===== src/rtl/sloth_program_executor.sv =====
// Sequential evaluator for encoded sloth_pid register programs: loads four operands,
// executes one streamed instruction per cycle on r0..r3 and returns the final registers.
module sloth_program_executor #(
    parameter int DATA_W    = 16,
    parameter int MAX_INSTR = 64,
    parameter int CNT_W     = 7
) (
    input  logic              clk,
    input  logic              rst_n,
    input  logic              start,
    input  logic [DATA_W-1:0] a1,
    input  logic [DATA_W-1:0] a0,
    input  logic [DATA_W-1:0] b1,
    input  logic [DATA_W-1:0] b0,
    input  logic              instr_valid,
    input  logic [7:0]        instr,
    output logic              instr_ready,
    output logic              busy,
    output logic              out_valid,
    input  logic              out_ready,
    output logic              overflow,
    output logic [DATA_W-1:0] y3,
    output logic [DATA_W-1:0] y2,
    output logic [DATA_W-1:0] y1,
    output logic [DATA_W-1:0] y0
);

    typedef enum logic [1:0] {IDLE, LOAD, EXEC, DONE} state_t;
    typedef enum logic [2:0] {
        OP_XOR, OP_AND, OP_OR, OP_LNOT, OP_MOV, OP_BNOT, OP_NOP, OP_END
    } opcode_t;

    state_t            state;
    logic [DATA_W-1:0] regs [4];
    logic [DATA_W-1:0] nxt  [4];
    logic [DATA_W-1:0] op_a1, op_a0, op_b1, op_b0;
    logic [CNT_W-1:0]  cnt;

    opcode_t           op;
    logic [1:0]        dst;
    logic [2:0]        src;
    logic [DATA_W-1:0] src_val;
    logic [DATA_W-1:0] dst_val;
    logic [DATA_W-1:0] result;
    logic              last_slot;

    assign op        = opcode_t'(instr[7:5]);
    assign dst       = instr[4:3];
    assign src       = instr[2:0];
    assign last_slot = (cnt == CNT_W'(MAX_INSTR - 1));

    // Next register file for the presented instruction; reads use pre-instruction values.
    always_comb begin
        src_val = '0;
        case (src)
            3'd0: src_val = regs[0];
            3'd1: src_val = regs[1];
            3'd2: src_val = regs[2];
            3'd3: src_val = regs[3];
            3'd4: src_val = op_a0;
            3'd5: src_val = op_a1;
            3'd6: src_val = op_b0;
            default: src_val = op_b1;
        endcase
        dst_val = regs[dst];
        result  = dst_val;
        case (op)
            OP_XOR:  result = dst_val ^ src_val;
            OP_AND:  result = dst_val & src_val;
            OP_OR:   result = dst_val | src_val;
            OP_LNOT: result = (src_val == '0) ? DATA_W'(1) : '0;
            OP_MOV:  result = src_val;
            OP_BNOT: result = ~src_val;
            default: result = dst_val;
        endcase
        for (int i = 0; i < 4; i++) begin
            nxt[i] = (dst == 2'(i)) ? result : regs[i];
        end
    end

    always_ff @(posedge clk or negedge rst_n) begin
        if (!rst_n) begin
            state       <= IDLE;
            for (int i = 0; i < 4; i++) regs[i] <= '0;
            op_a1       <= '0;
            op_a0       <= '0;
            op_b1       <= '0;
            op_b0       <= '0;
            cnt         <= '0;
            y3          <= '0;
            y2          <= '0;
            y1          <= '0;
            y0          <= '0;
            instr_ready <= 1'b0;
            busy        <= 1'b0;
            out_valid   <= 1'b0;
            overflow    <= 1'b0;
        end else begin
            case (state)
                IDLE: begin
                    if (start) begin
                        op_a1 <= a1;
                        op_a0 <= a0;
                        op_b1 <= b1;
                        op_b0 <= b0;
                        busy  <= 1'b1;
                        state <= LOAD;
                    end
                end
                LOAD: begin
                    regs[0]     <= op_a0;
                    regs[1]     <= op_a1;
                    regs[2]     <= op_b0;
                    regs[3]     <= op_b1;
                    cnt         <= '0;
                    instr_ready <= 1'b1;
                    state       <= EXEC;
                end
                EXEC: begin
                    if (instr_valid) begin
                        if (op == OP_END) begin
                            y3          <= regs[3];
                            y2          <= regs[2];
                            y1          <= regs[1];
                            y0          <= regs[0];
                            overflow    <= 1'b0;
                            out_valid   <= 1'b1;
                            instr_ready <= 1'b0;
                            state       <= DONE;
                        end else begin
                            for (int i = 0; i < 4; i++) regs[i] <= nxt[i];
                            cnt <= cnt + CNT_W'(1);
                            // The budget-exhausting instruction still lands in the outputs.
                            if (last_slot) begin
                                y3          <= nxt[3];
                                y2          <= nxt[2];
                                y1          <= nxt[1];
                                y0          <= nxt[0];
                                overflow    <= 1'b1;
                                out_valid   <= 1'b1;
                                instr_ready <= 1'b0;
                                state       <= DONE;
                            end
                        end
                    end
                end
                DONE: begin
                    if (out_ready) begin
                        out_valid <= 1'b0;
                        overflow  <= 1'b0;
                        busy      <= 1'b0;
                        state     <= IDLE;
                    end
                end
                default: state <= IDLE;
            endcase
        end
    end

endmodule

===== config.mk =====
export PLATFORM = asap7
export DESIGN_NAME = sloth_program_executor
export DESIGN_NICKNAME = d
export VERILOG_FILES = /design/src/rtl/sloth_program_executor.sv
export SDC_FILE = /design/constraint.sdc
export NUM_CORES = 1
export LEC_CHECK = 0
export BUFFER_PORTS_ARGS = -buffer_cell BUFx2_ASAP7_75t_R
export CAP_MARGIN = 20
export CORE_MARGIN = 1
export CORE_UTILIZATION = 33
export CORNER = BC
export DETAILED_ROUTE_END_ITERATION = 7
export GPL_TIMING_DRIVEN = 0
export PLACE_DENSITY = 0.52
export SLEW_MARGIN = 10
export SYNTH_ARGS = -nofsm -noshare
export SYNTH_HDL_FRONTEND = slang
export SYNTH_SLANG_ARGS = --single-unit

===== constraint.sdc =====
# times in ps, capacitances in fF
create_clock -name clk -period 280 [get_ports clk]
set_clock_uncertainty 15 [all_clocks]
set_input_delay 42 -clock clk [delete_from_list [all_inputs] [get_ports clk]]
set_output_delay 42 -clock clk [all_outputs]
set_load 0.5 [all_outputs]

==> metrics.md, run 1 <==
| Metric | Value |
|---|---|
| Status | complete, but fails checks |
| Failing checks | negative setup slack |
| GRT overflow | 0 |
| Internal power | 4.12 mW |
| Largest net degree at the start of global routing | 65 |
| Post-synth ARST share | 100% |
| Slew HR | 47.0% |
| Post-Route Utilization | 41.4% |
| Non-filler cells, final | 2282 |
| Worst-skew pair later-pin latency | 66 ps |
| Tmin final | 280 ps |
| Max Fanout on Critical Path | 8 |
| Most common cell after layout, fill and taps aside | BUFx2 |
| Worst Reg-to-Reg Cells | 9 |
| Worst slack, placed | -39.4 ps |
| Ys Warns | 1 |
| Cell count after synthesis | 1521 |
| Ys flop type | DFFASRHQNx1 |
| Number of global-route vias before repair | 15533 |
| Post-route ant nets | 0 |
| Placed Cells | 2047 |
| CTS root buf | BUFx8 |
| Fin nets | 2174 |
| Leak Pwr | 126 nW |
| Clock network fraction of total power | 13.4% |
| Synthesized flop and latch total | 205 |
| Fin crit share | 100% |
| Min-delay src | b0[10] |
| # IOs | 145 |
| Die Area | 709 µm² |
| RSZ-0062 raised after global routing | yes |
| Sequential area share after synthesis | 38.8% |
| Crit path capture type | register |
| Hold EP | op_b0[10]$_DFFE_PN0P_ |
| Post-synthesis cell area | 200 µm² |
| DIE WIDTH | 26.6 µm |
| WL/cell | 3.25 µm |
| Flop pwr share | 35.4% |
| Actual slew at the worst max-slew pin | 169 ps |
| Sum Neg Setup Slack | -0.441 ps |
| First drt pass iteration count | 4 |
| Critical Path Max Stage Delay | 49 ps |
| Drt drc | 0 |
| Syn_area_per_cell | 0.132 µm² |
| Layout cell share with drive strength beyond 1 | 38.6% |
| Aggregate routed wire length | 7420 µm |
| Routed vias/inst | 8.03 |
| Maximum root-to-sink buffer count | 3 |
| Reg2Reg Setup Slack | -0.4 ps |
| Net Switching | 2.77 mW |
| Starting density of the core | 33.5% |
| H-Tree Depth | 1 |
| Fmax | 3570 MHz |
| CP required | 322 ps |
| DRT iter0 DRCs | 569 |
| Final RePlAce weighted congestion | 0.653 |
| Die Y | 26.6 µm |
| Worst path cell trace | INVx1, AO21x1, AO221x2, BUFx3, OA221x2, AO21x1, AO21x1, AO221x2, AO222x2 |
| Combinational share of power | 51.2% |
| WP data arrival | 322 ps |
| Crit start category | register |
| First-pass GRT wire length | 10400 µm |
| Sw Ratio | 40.2% |
| GR Util All Layers | 12.3% |
| Crit-path most repeated cell | AO21x1 |
| Most frequent cells in the layout | BUFx2, AO21x1, DFFASRHQNx1, TIEHIx1, INVx1 |
| FILL cells | 3116 |
| Slowest library cell on the worst path | DFFASRHQNx1 |
| P&R area growth vs syn | 23.6% |
| Crit. Startpoint | op_b0[10]$_DFFE_PN0P_ |
| Pwr dens | 27900 mW/mm² |
| Storage element area | 77.7 µm² |
| Crit Path Category | register to register |
| Final Hold Fails | 0 |
| WHS | 8.95 ps |
| Worst setup margin | -0.441 ps |
| Reg2reg end | regs[42]$_DFFE_PN0P_ |
| Max-cap viol count | 0 |
| Clock-pin transition on the worst setup and hold timing paths | 15 ps |
| CTS Buf Count | 14 |
| CTS tree | done |
| Core box area | 597 µm² |
| Worst r2r src | op_b0[10]$_DFFE_PN0P_ |
| WHS Path Cells | 5 |
| Multi-input gate area | 105 µm² |
| Dpl hpwl | 5740 µm |
| Pins Over Slew Limit | 0 |
| I/O Buffers | 139 |
| Finish-stage setup viols | 1 |
| Worst hold path type | input pin to register |
| VDD IR max | 7.26 mV |
| Clock sinks | 205 |
| Rows | 90 |
| Yosys cell types | 45 |
| Routed vias | 18325 |
| ANT cells | 0 |
## state kept, by name, summed over array words and instances, names as in the netlist
| signal | count |
|---|---|
| y2 | 16 |
| op_b0 | 16 |
| op_a1 | 16 |
| state | 2 |
| out_valid | 1 |
| overflow | 1 |
| y0 | 16 |
| op_a0 | 16 |
| op_b1 | 16 |
| y3 | 16 |
| busy | 1 |
| regs | 64 |
| y1 | 16 |
| cnt | 7 |
| instr_ready | 1 |
## per-layer routing
layer  track usage [%]  wire length (µm)
M6                   0                 1
M4                3.15               818
M2                29.9              2880
M3                24.7              3550
M5                1.92               167
M7                   0                 0
## cells in the mapped netlist, types with 5 or more instances
master	number	area, µm²
AO22x1	14	1.84
NOR2x1	111	9.71
OR2x2	15	1.31
BUFx3	18	1.57
DFFASRHQNx1	205	77.7
OA21x2	97	9.90
AND4x1	11	1.12
OAI21x1	36	4.20
OA33x2	6	0.875
BUFx2	98	7.14
AND3x1	47	4.11
AOI221x1	6	1.22
OA211x2	79	9.21
OA22x2	14	2.04
INVx1	170	7.44
AO221x1	22	3.21
NAND2x2	5	0.729
NAND2x1	77	6.74
OR3x1	57	4.99
AND2x2	54	4.72
AOI21x1	24	2.80
AO222x2	11	1.92
OR4x1	19	1.94
AO21x1	227	19.9
AO32x1	30	3.50
OAI22x1	27	3.94
## kinds of logic (layout without fill, tap and decap cells)
| logic type | Yosys count | count (layout) | share of synthesized area, % |
|---|---|---|---|
| DFF | 205 | 205 | 38.8 |
| and+or+nand+nor | 412 | 412 | 18.8 |
| buffers and inverters | 296 | 673 | 8.85 |
| AOI/OAI and AO/OA | 607 | 607 | 33.5 |
| other | 1 | 205 | 0.0219 |
## worst max path at each step
stage,endpoint,slack [ps],depth (start not counted)
global placement,y3[8]$_DFFE_PN0P_,-67,1
global route,regs[42]$_DFFE_PN0P_,-0.2,9
detailed placement,y0[0]$_DFFE_PN0P_,-39,10
CTS,regs[42]$_DFFE_PN0P_,0.4,8
floorplan,y3[0]$_DFFE_PN0P_,0.6,10
finish,regs[42]$_DFFE_PN0P_,-0.4,9
## per-stage QoR
stage | power, mW | instance area [µm²]
6_report | 6.89 | 247
5_1_grt | 7.08 | 247
4_1_cts | 6.81 | 247
3_5_place_dp | 5.61 | 226
3_3_place_gp | 5.59 | 225
2_1_floorplan | 4.79 | 209
## power by group through the flow
| stage | Clock (mW) | Combinational [mW] | Sequential, mW |
|---|---|---|---|
| CTS | 0.931 | 3.46 | 2.42 |
| finish | 0.925 | 3.53 | 2.44 |
| global route | 0.962 | 3.66 | 2.46 |
| floorplan | 0 | 2.51 | 2.28 |
| detailed placement | 0 | 3.15 | 2.46 |
| global placement | 0 | 3.12 | 2.47 |
## final cells by class
class | instances | share of cell area (%)
multi-input cells | 1019 | 42.4
flip-flops and latches | 205 | 31.4
repair buffers | 357 | 10.9
plain buffers | 122 | 4.25
tie cells | 205 | 3.62
inverters | 173 | 3.11
well taps | 180 | 2.12
clock buffers | 18 | 1.96
clock inverters | 3 | 0.147
## timing repair
action | in CTS | in global routing
gates resized for setup | 16 | 12
hold buffers | 198 | 0
endpoints found under the setup margin | 85 | 56
pin swaps | 7 | 9
endpoints found under the hold margin | 101 | 0
setup buffers | 10 | 7
## critical path: cells and delay by family, from the launching register on
kind | cells | cell delay, ps
buffers and inverters | 2 | 28
flip-flops | 1 | 49
AO/OA/AOI/OAI | 7 | 176
No activity file was read; power rests on OpenSTA's default activity.
==> run 2, diff against run 1 <==
- CELL_PAD_IN_SITES_DETAIL_PLACEMENT: default -> 1
- CELL_PAD_IN_SITES_GLOBAL_PLACEMENT: default -> 1
- CORE_UTILIZATION: 33 -> 30
- PLACE_DENSITY: 0.52 -> 0.58
==> metrics.md, run 2 (synthesis gave the netlist of run 1 again) <==
| Metric | Value |
|---|---|
| H-Tree Depth | 1 |
| Clock sinks | 205 |
| Tmin final | 276 ps |
| DRT iter0 DRCs | 493 |
| WP data arrival | 321 ps |
| WHS | 7.37 ps |
| Pwr dens | 27900 mW/mm² |
| CTS tree | done |
| Finish-stage setup viols | 0 |
| ANT cells | 0 |
| Clock-pin transition on the worst setup and hold timing paths | 18 ps |
| Core box area | 661 µm² |
| Slew HR | 36.3% |
| VDD IR max | 7.09 mV |
| Fin nets | 2185 |
| Routed vias | 18526 |
| Rows | 95 |
| Worst slack, placed | -43.1 ps |
| GRT overflow | 0 |
| CTS Buf Count | 14 |
| Fmax | 3620 MHz |
| Leak Pwr | 128 nW |
| Worst hold path type | input pin to register |
| I/O Buffers | 139 |
| Largest register FFs | 64 |
| Fin crit share | 98.7% |
| WL/cell | 3.40 µm |
| Worst Reg-to-Reg Cells | 9 |
| Die Y | 27.8 µm |
| Most frequent cells in the layout | BUFx2, AO21x1, DFFASRHQNx1, TIEHIx1, INVx1 |
| # IOs | 145 |
| Aggregate routed wire length | 8010 µm |
| Largest net degree at the start of global routing | 75 |
| Layout cell share with drive strength beyond 1 | 39.1% |
| GR Util All Layers | 12.1% |
| Max-cap viol count | 0 |
| Sum Neg Setup Slack | 0 ps |
| Post-Route Utilization | 38.0% |
| P&R area growth vs syn | 25.4% |
| First drt pass iteration count | 5 |
| Largest Register | regs |
| Number of global-route vias before repair | 16183 |
| Drt drc | 0 |
| Crit Path Category | register to register |
| Most common cell after layout, fill and taps aside | BUFx2 |
| Status | completed |
| CP required | 324 ps |
| Max Fanout on Critical Path | 8 |
| Pins Over Slew Limit | 0 |
| Crit start category | register |
| Die Area | 774 µm² |
| DIE WIDTH | 27.8 µm |
| Worst-skew pair later-pin latency | 66 ps |
| Worst setup margin | 3.56 ps |
| Final RePlAce weighted congestion | 0.640 |
| WHS Path Cells | 5 |
| Starting density of the core | 30.3% |
| First-pass GRT wire length | 11100 µm |
| CTS root buf | BUFx8 |
| Crit path capture type | register |
| Final Hold Fails | 0 |
| Actual slew at the worst max-slew pin | 204 ps |
| Maximum root-to-sink buffer count | 3 |
| Post-route ant nets | 0 |
| Routed vias/inst | 7.87 |
| Dpl hpwl | 6100 µm |
[run 2: through the flow]
step / total power [mW] / instance area (µm²) / instances
after floorplan: 4.79 / 209 / 1725
after global placement: 5.63 / 226 / 2102
after detailed placement: 5.66 / 227 / 2105
after CTS: 6.88 / 249 / 2337
after global routing: 7.19 / 251 / 2353
final: 6.99 / 251 / 2353
[run 2: path summary, 6_finish.rpt]
check / start / end / slack, ps
worst max-delay path: regs[10]$_DFFE_PN0P_ / regs[42]$_DFFE_PN0P_ / 4
worst min-delay path: b1[4] / op_b1[4]$_DFFE_PN0P_ / 7
worst max register to register: regs[10]$_DFFE_PN0P_ / regs[42]$_DFFE_PN0P_ / 4
worst min register to register: y0[0]$_DFFE_PN0P_ / y0[0]$_DFFE_PN0P_ / 24
max in group asynchronous: rst_n / op_a1[1]$_DFFE_PN0P_ / 83
min in group asynchronous: rst_n / y3[15]$_DFFE_PN0P_ / 12
[run 2: timing repair]
item / in CTS / in global routing
setup endpoints to repair: 113 / 54
pin swaps: 7 / 11
setup buffers: 10 / 17
hold buffers: 199 / 0
endpoints found under the hold margin: 147 / 0
gates resized for setup: 24 / 8
[run 2: per-layer routing]
metal	GRT usage, %	routed length, µm	part of all wire, %	vias up
M5	1.45	141	1.8	0
M7	0	0	0	-
M2	29.6	3260	41	10734
M6	0	0	0	0
M4	2.61	700	8.7	134
M3	25.2	3900	49	1303
M1	-	-	-	6355
[run 2: area by class of cell]
cell class | count | area [µm²]
fillers | 4175 | 410
clock inverters | 5 | 1.17
flip-flops and latches | 205 | 77.7
inverters | 173 | 7.68
plain buffers | 122 | 10.5
tie cells | 205 | 8.97
clock buffers | 18 | 4.75
repair buffers | 368 | 28.0
multi-input cells | 1019 | 105
well taps | 238 | 6.94
[run 2: worst max-delay path, cell delays in order, from the launching register on]
cell         delay, ps
DFFASRHQNx1         50
BUFx3               21
NAND2x1             12
OA211x2             22
NOR2x1              16
OA221x2             26
AO21x1              16
AO21x1              15
AO221x2             38
AO222x2             35
[run 2: power by group]
part           switching (mW)  leakage, nW  total [mW]  internal, mW
sequential              0.603         23.5        2.44          1.84
combinational            1.78         98.9        3.61          1.83
clock                   0.449         5.16       0.937         0.488
==> run 3, diff against run 2 <==
--- a/config.mk
+++ b/config.mk
@@ -9,4 +9,2 @@
 export CAP_MARGIN = 20
-export CELL_PAD_IN_SITES_DETAIL_PLACEMENT = 1
-export CELL_PAD_IN_SITES_GLOBAL_PLACEMENT = 1
 export CORE_MARGIN = 1
@@ -16,3 +14,4 @@
 export GPL_TIMING_DRIVEN = 0
-export PLACE_DENSITY = 0.58
+export MAX_ROUTING_LAYER = M5
+export PLACE_DENSITY = 0.49
 export SLEW_MARGIN = 10
==> constraint.sdc (replaced) <==
# times in ps, capacitances in fF
create_clock -name clk -period 280 [get_ports clk]
set_clock_uncertainty 15 [all_clocks]
set_input_delay 14 -clock clk [delete_from_list [all_inputs] [get_ports clk]]
set_output_delay 14 -clock clk [all_outputs]
set_load 0.5 [all_outputs]
==> metrics.md, run 3 (synthesis gave the netlist of run 1 again) <==
| Metric | Value |
|---|---|
| Routed vias/inst | 7.60 |
| Slew HR | 35.9% |
| Post-Route Utilization | 39.3% |
| Max Fanout on Critical Path | 4 |
| I/O Buffers | 139 |
| Placed Cells | 2105 |
| WL/cell | 3.16 µm |
| Max-cap viol count | 0 |
| Maximum root-to-sink buffer count | 3 |
| WP data arrival | 315 ps |
| Post-route ant nets | 0 |
| Clock sinks | 205 |
| Leak Pwr | 133 nW |
| Sum Neg Setup Slack | -1.65 ps |
| Layout cell share with drive strength beyond 1 | 42.4% |
| Multi-input gate area | 105 µm² |
| Most frequent cells in the layout | BUFx2, AO21x1, DFFASRHQNx1, TIEHIx1, INVx1 |
| First-pass GRT wire length | 10900 µm |
| Pwr dens | 26900 mW/mm² |
| Finish-stage setup viols | 1 |
| Routed vias | 18857 |
| FILL cells | 3448 |
| Largest net degree at the start of global routing | 74 |
| P&R area growth vs syn | 29.8% |
| H-Tree Depth | 1 |
| M2 GRT Util | 28.5% |
| Final RePlAce weighted congestion | 0.751 |
| Die Y | 27.8 µm |
| CTS Buf Count | 14 |
| Largest Register | regs |
| Worst hold path type | input pin to register |
| ANT cells | 0 |
| GR peak layer | M2 |
| Aggregate routed wire length | 7860 µm |
| Starting density of the core | 30.3% |
| Post-route M2 wirelength | 3110 µm |
| Number of global-route vias before repair | 16373 |
| Failing checks | negative setup slack |
| Actual slew at the worst max-slew pin | 205 ps |
| Final Hold Fails | 0 |
| VDD IR max | 6.74 mV |
| Rows | 95 |
| Fmax | 3550 MHz |
| RSZ-0062 raised after global routing | yes |
| Status | complete, but fails checks |
| Worst-skew pair later-pin latency | 67 ps |
| Tmin final | 282 ps |
| CTS root buf | BUFx8 |
| DRT iter0 DRCs | 598 |
| GRT overflow | 0 |
| DR WL M4 | 759 µm |
| First drt pass iteration count | 6 |
| CP required | 314 ps |
| Crit Path Category | register to register |
| Crit path capture type | register |
| DIE WIDTH | 27.8 µm |
| Storage element area | 77.7 µm² |
| M3 Resource Use GR | 24.3% |
| Largest register FFs | 64 |
| Fin nets | 2314 |
| Drt drc | 0 |
| Worst slack, placed | -38.4 ps |
| Worst setup margin | -1.65 ps |
| Die Area | 774 µm² |
| # IOs | 145 |
| Most common cell after layout, fill and taps aside | BUFx2 |
| Crit start category | register |
| Fin crit share | 101% |
| Routed M3 length | 3760 µm |
| Pwr Total | 6.99 mW |
| Clock-pin transition on the worst setup and hold timing paths | 18 ps |
| Pins Over Slew Limit | 0 |
| Routing usage on M4 | 2.65% |
| Core box area | 661 µm² |
| CTS tree | done |
| Dpl hpwl | 5900 µm |
| Non-filler cells, final | 2482 |
| GR Util All Layers | 15.4% |
[run 3: changes by cell type in the layout (fill, tap and decap cells not counted), moves of 4 or more]
cell	previous run	this run
BUFx2	429	562
BUFx3	44	38
BUFx6f	5	10
BUFx4f	6	2
[run 3: stage by stage]
step | instance area [µm²] | hold WS (ps)
global placement | 226 | 13.8
floorplan | 209 | -17.9
detailed placement | 227 | 4.09
finish | 260 | 4.01
global route | 260 | 2.73
CTS | 259 | 0.0691
[run 3: per-layer routing]
metal	vias to the layer above	share of wire, %
M1	6613	-
M2	10753	40
M3	1342	48
M4	149	9.7
M5	0	2.9
M6	0	0
M7	-	0
[run 3: path summary, 6_finish.rpt]
kind / startpoint / to / slack, ps / cells after the start
worst max-delay path: regs[28]$_DFFE_PN0P_ / y0[0]$_DFFE_PN0P_ / -2 / 8
worst min-delay path: b1[3] / op_b1[3]$_DFFE_PN0P_ / 4 / 7
worst max register to register: regs[28]$_DFFE_PN0P_ / y0[0]$_DFFE_PN0P_ / -2 / 8
worst min register to register: y3[0]$_DFFE_PN0P_ / y3[0]$_DFFE_PN0P_ / 24 / 1
max in group asynchronous: rst_n / op_b0[10]$_DFFE_PN0P_ / 114 / 8
min in group asynchronous: rst_n / y1[4]$_DFFE_PN0P_ / 11 / 7
[run 3: final cells by class]
type	instances	share of cell area (%)
clock buffers	17	1.86
tie cells	205	3.45
clock inverters	6	0.309
plain buffers	122	4.01
inverters	173	2.96
well taps	238	2.67
flip-flops and latches	205	29.9
repair buffers	497	14.4
multi-input cells	1019	40.4
[run 3: power by group]
part           total, mW  switching, mW  internal, mW  leakage, nW
Clock              0.949          0.447         0.502         5.30
Combinational       3.61           1.77          1.84          104
Sequential          2.44          0.602          1.83         23.5
Total               6.99           2.82          4.17          133
[run 3: critical path: stages (launching register included)]
cell	delay [ps]
DFFASRHQNx1	44
INVx1	14
AO21x1	19
AO32x1	28
OR3x1	30
OR5x1	37
OR4x2	38
AND4x2	22
OAI22x1	11
[run 3: what timing repair did]
action / 4_1_cts / 5_1_grt
cloned: 0 / 1
hold buffers: 335 / 0
setup buffers: 11 / 8
hold endpoints to repair: 203 / 0
pin swaps: 8 / 4
setup endpoints to repair: 105 / 71
gates resized for setup: 27 / 6
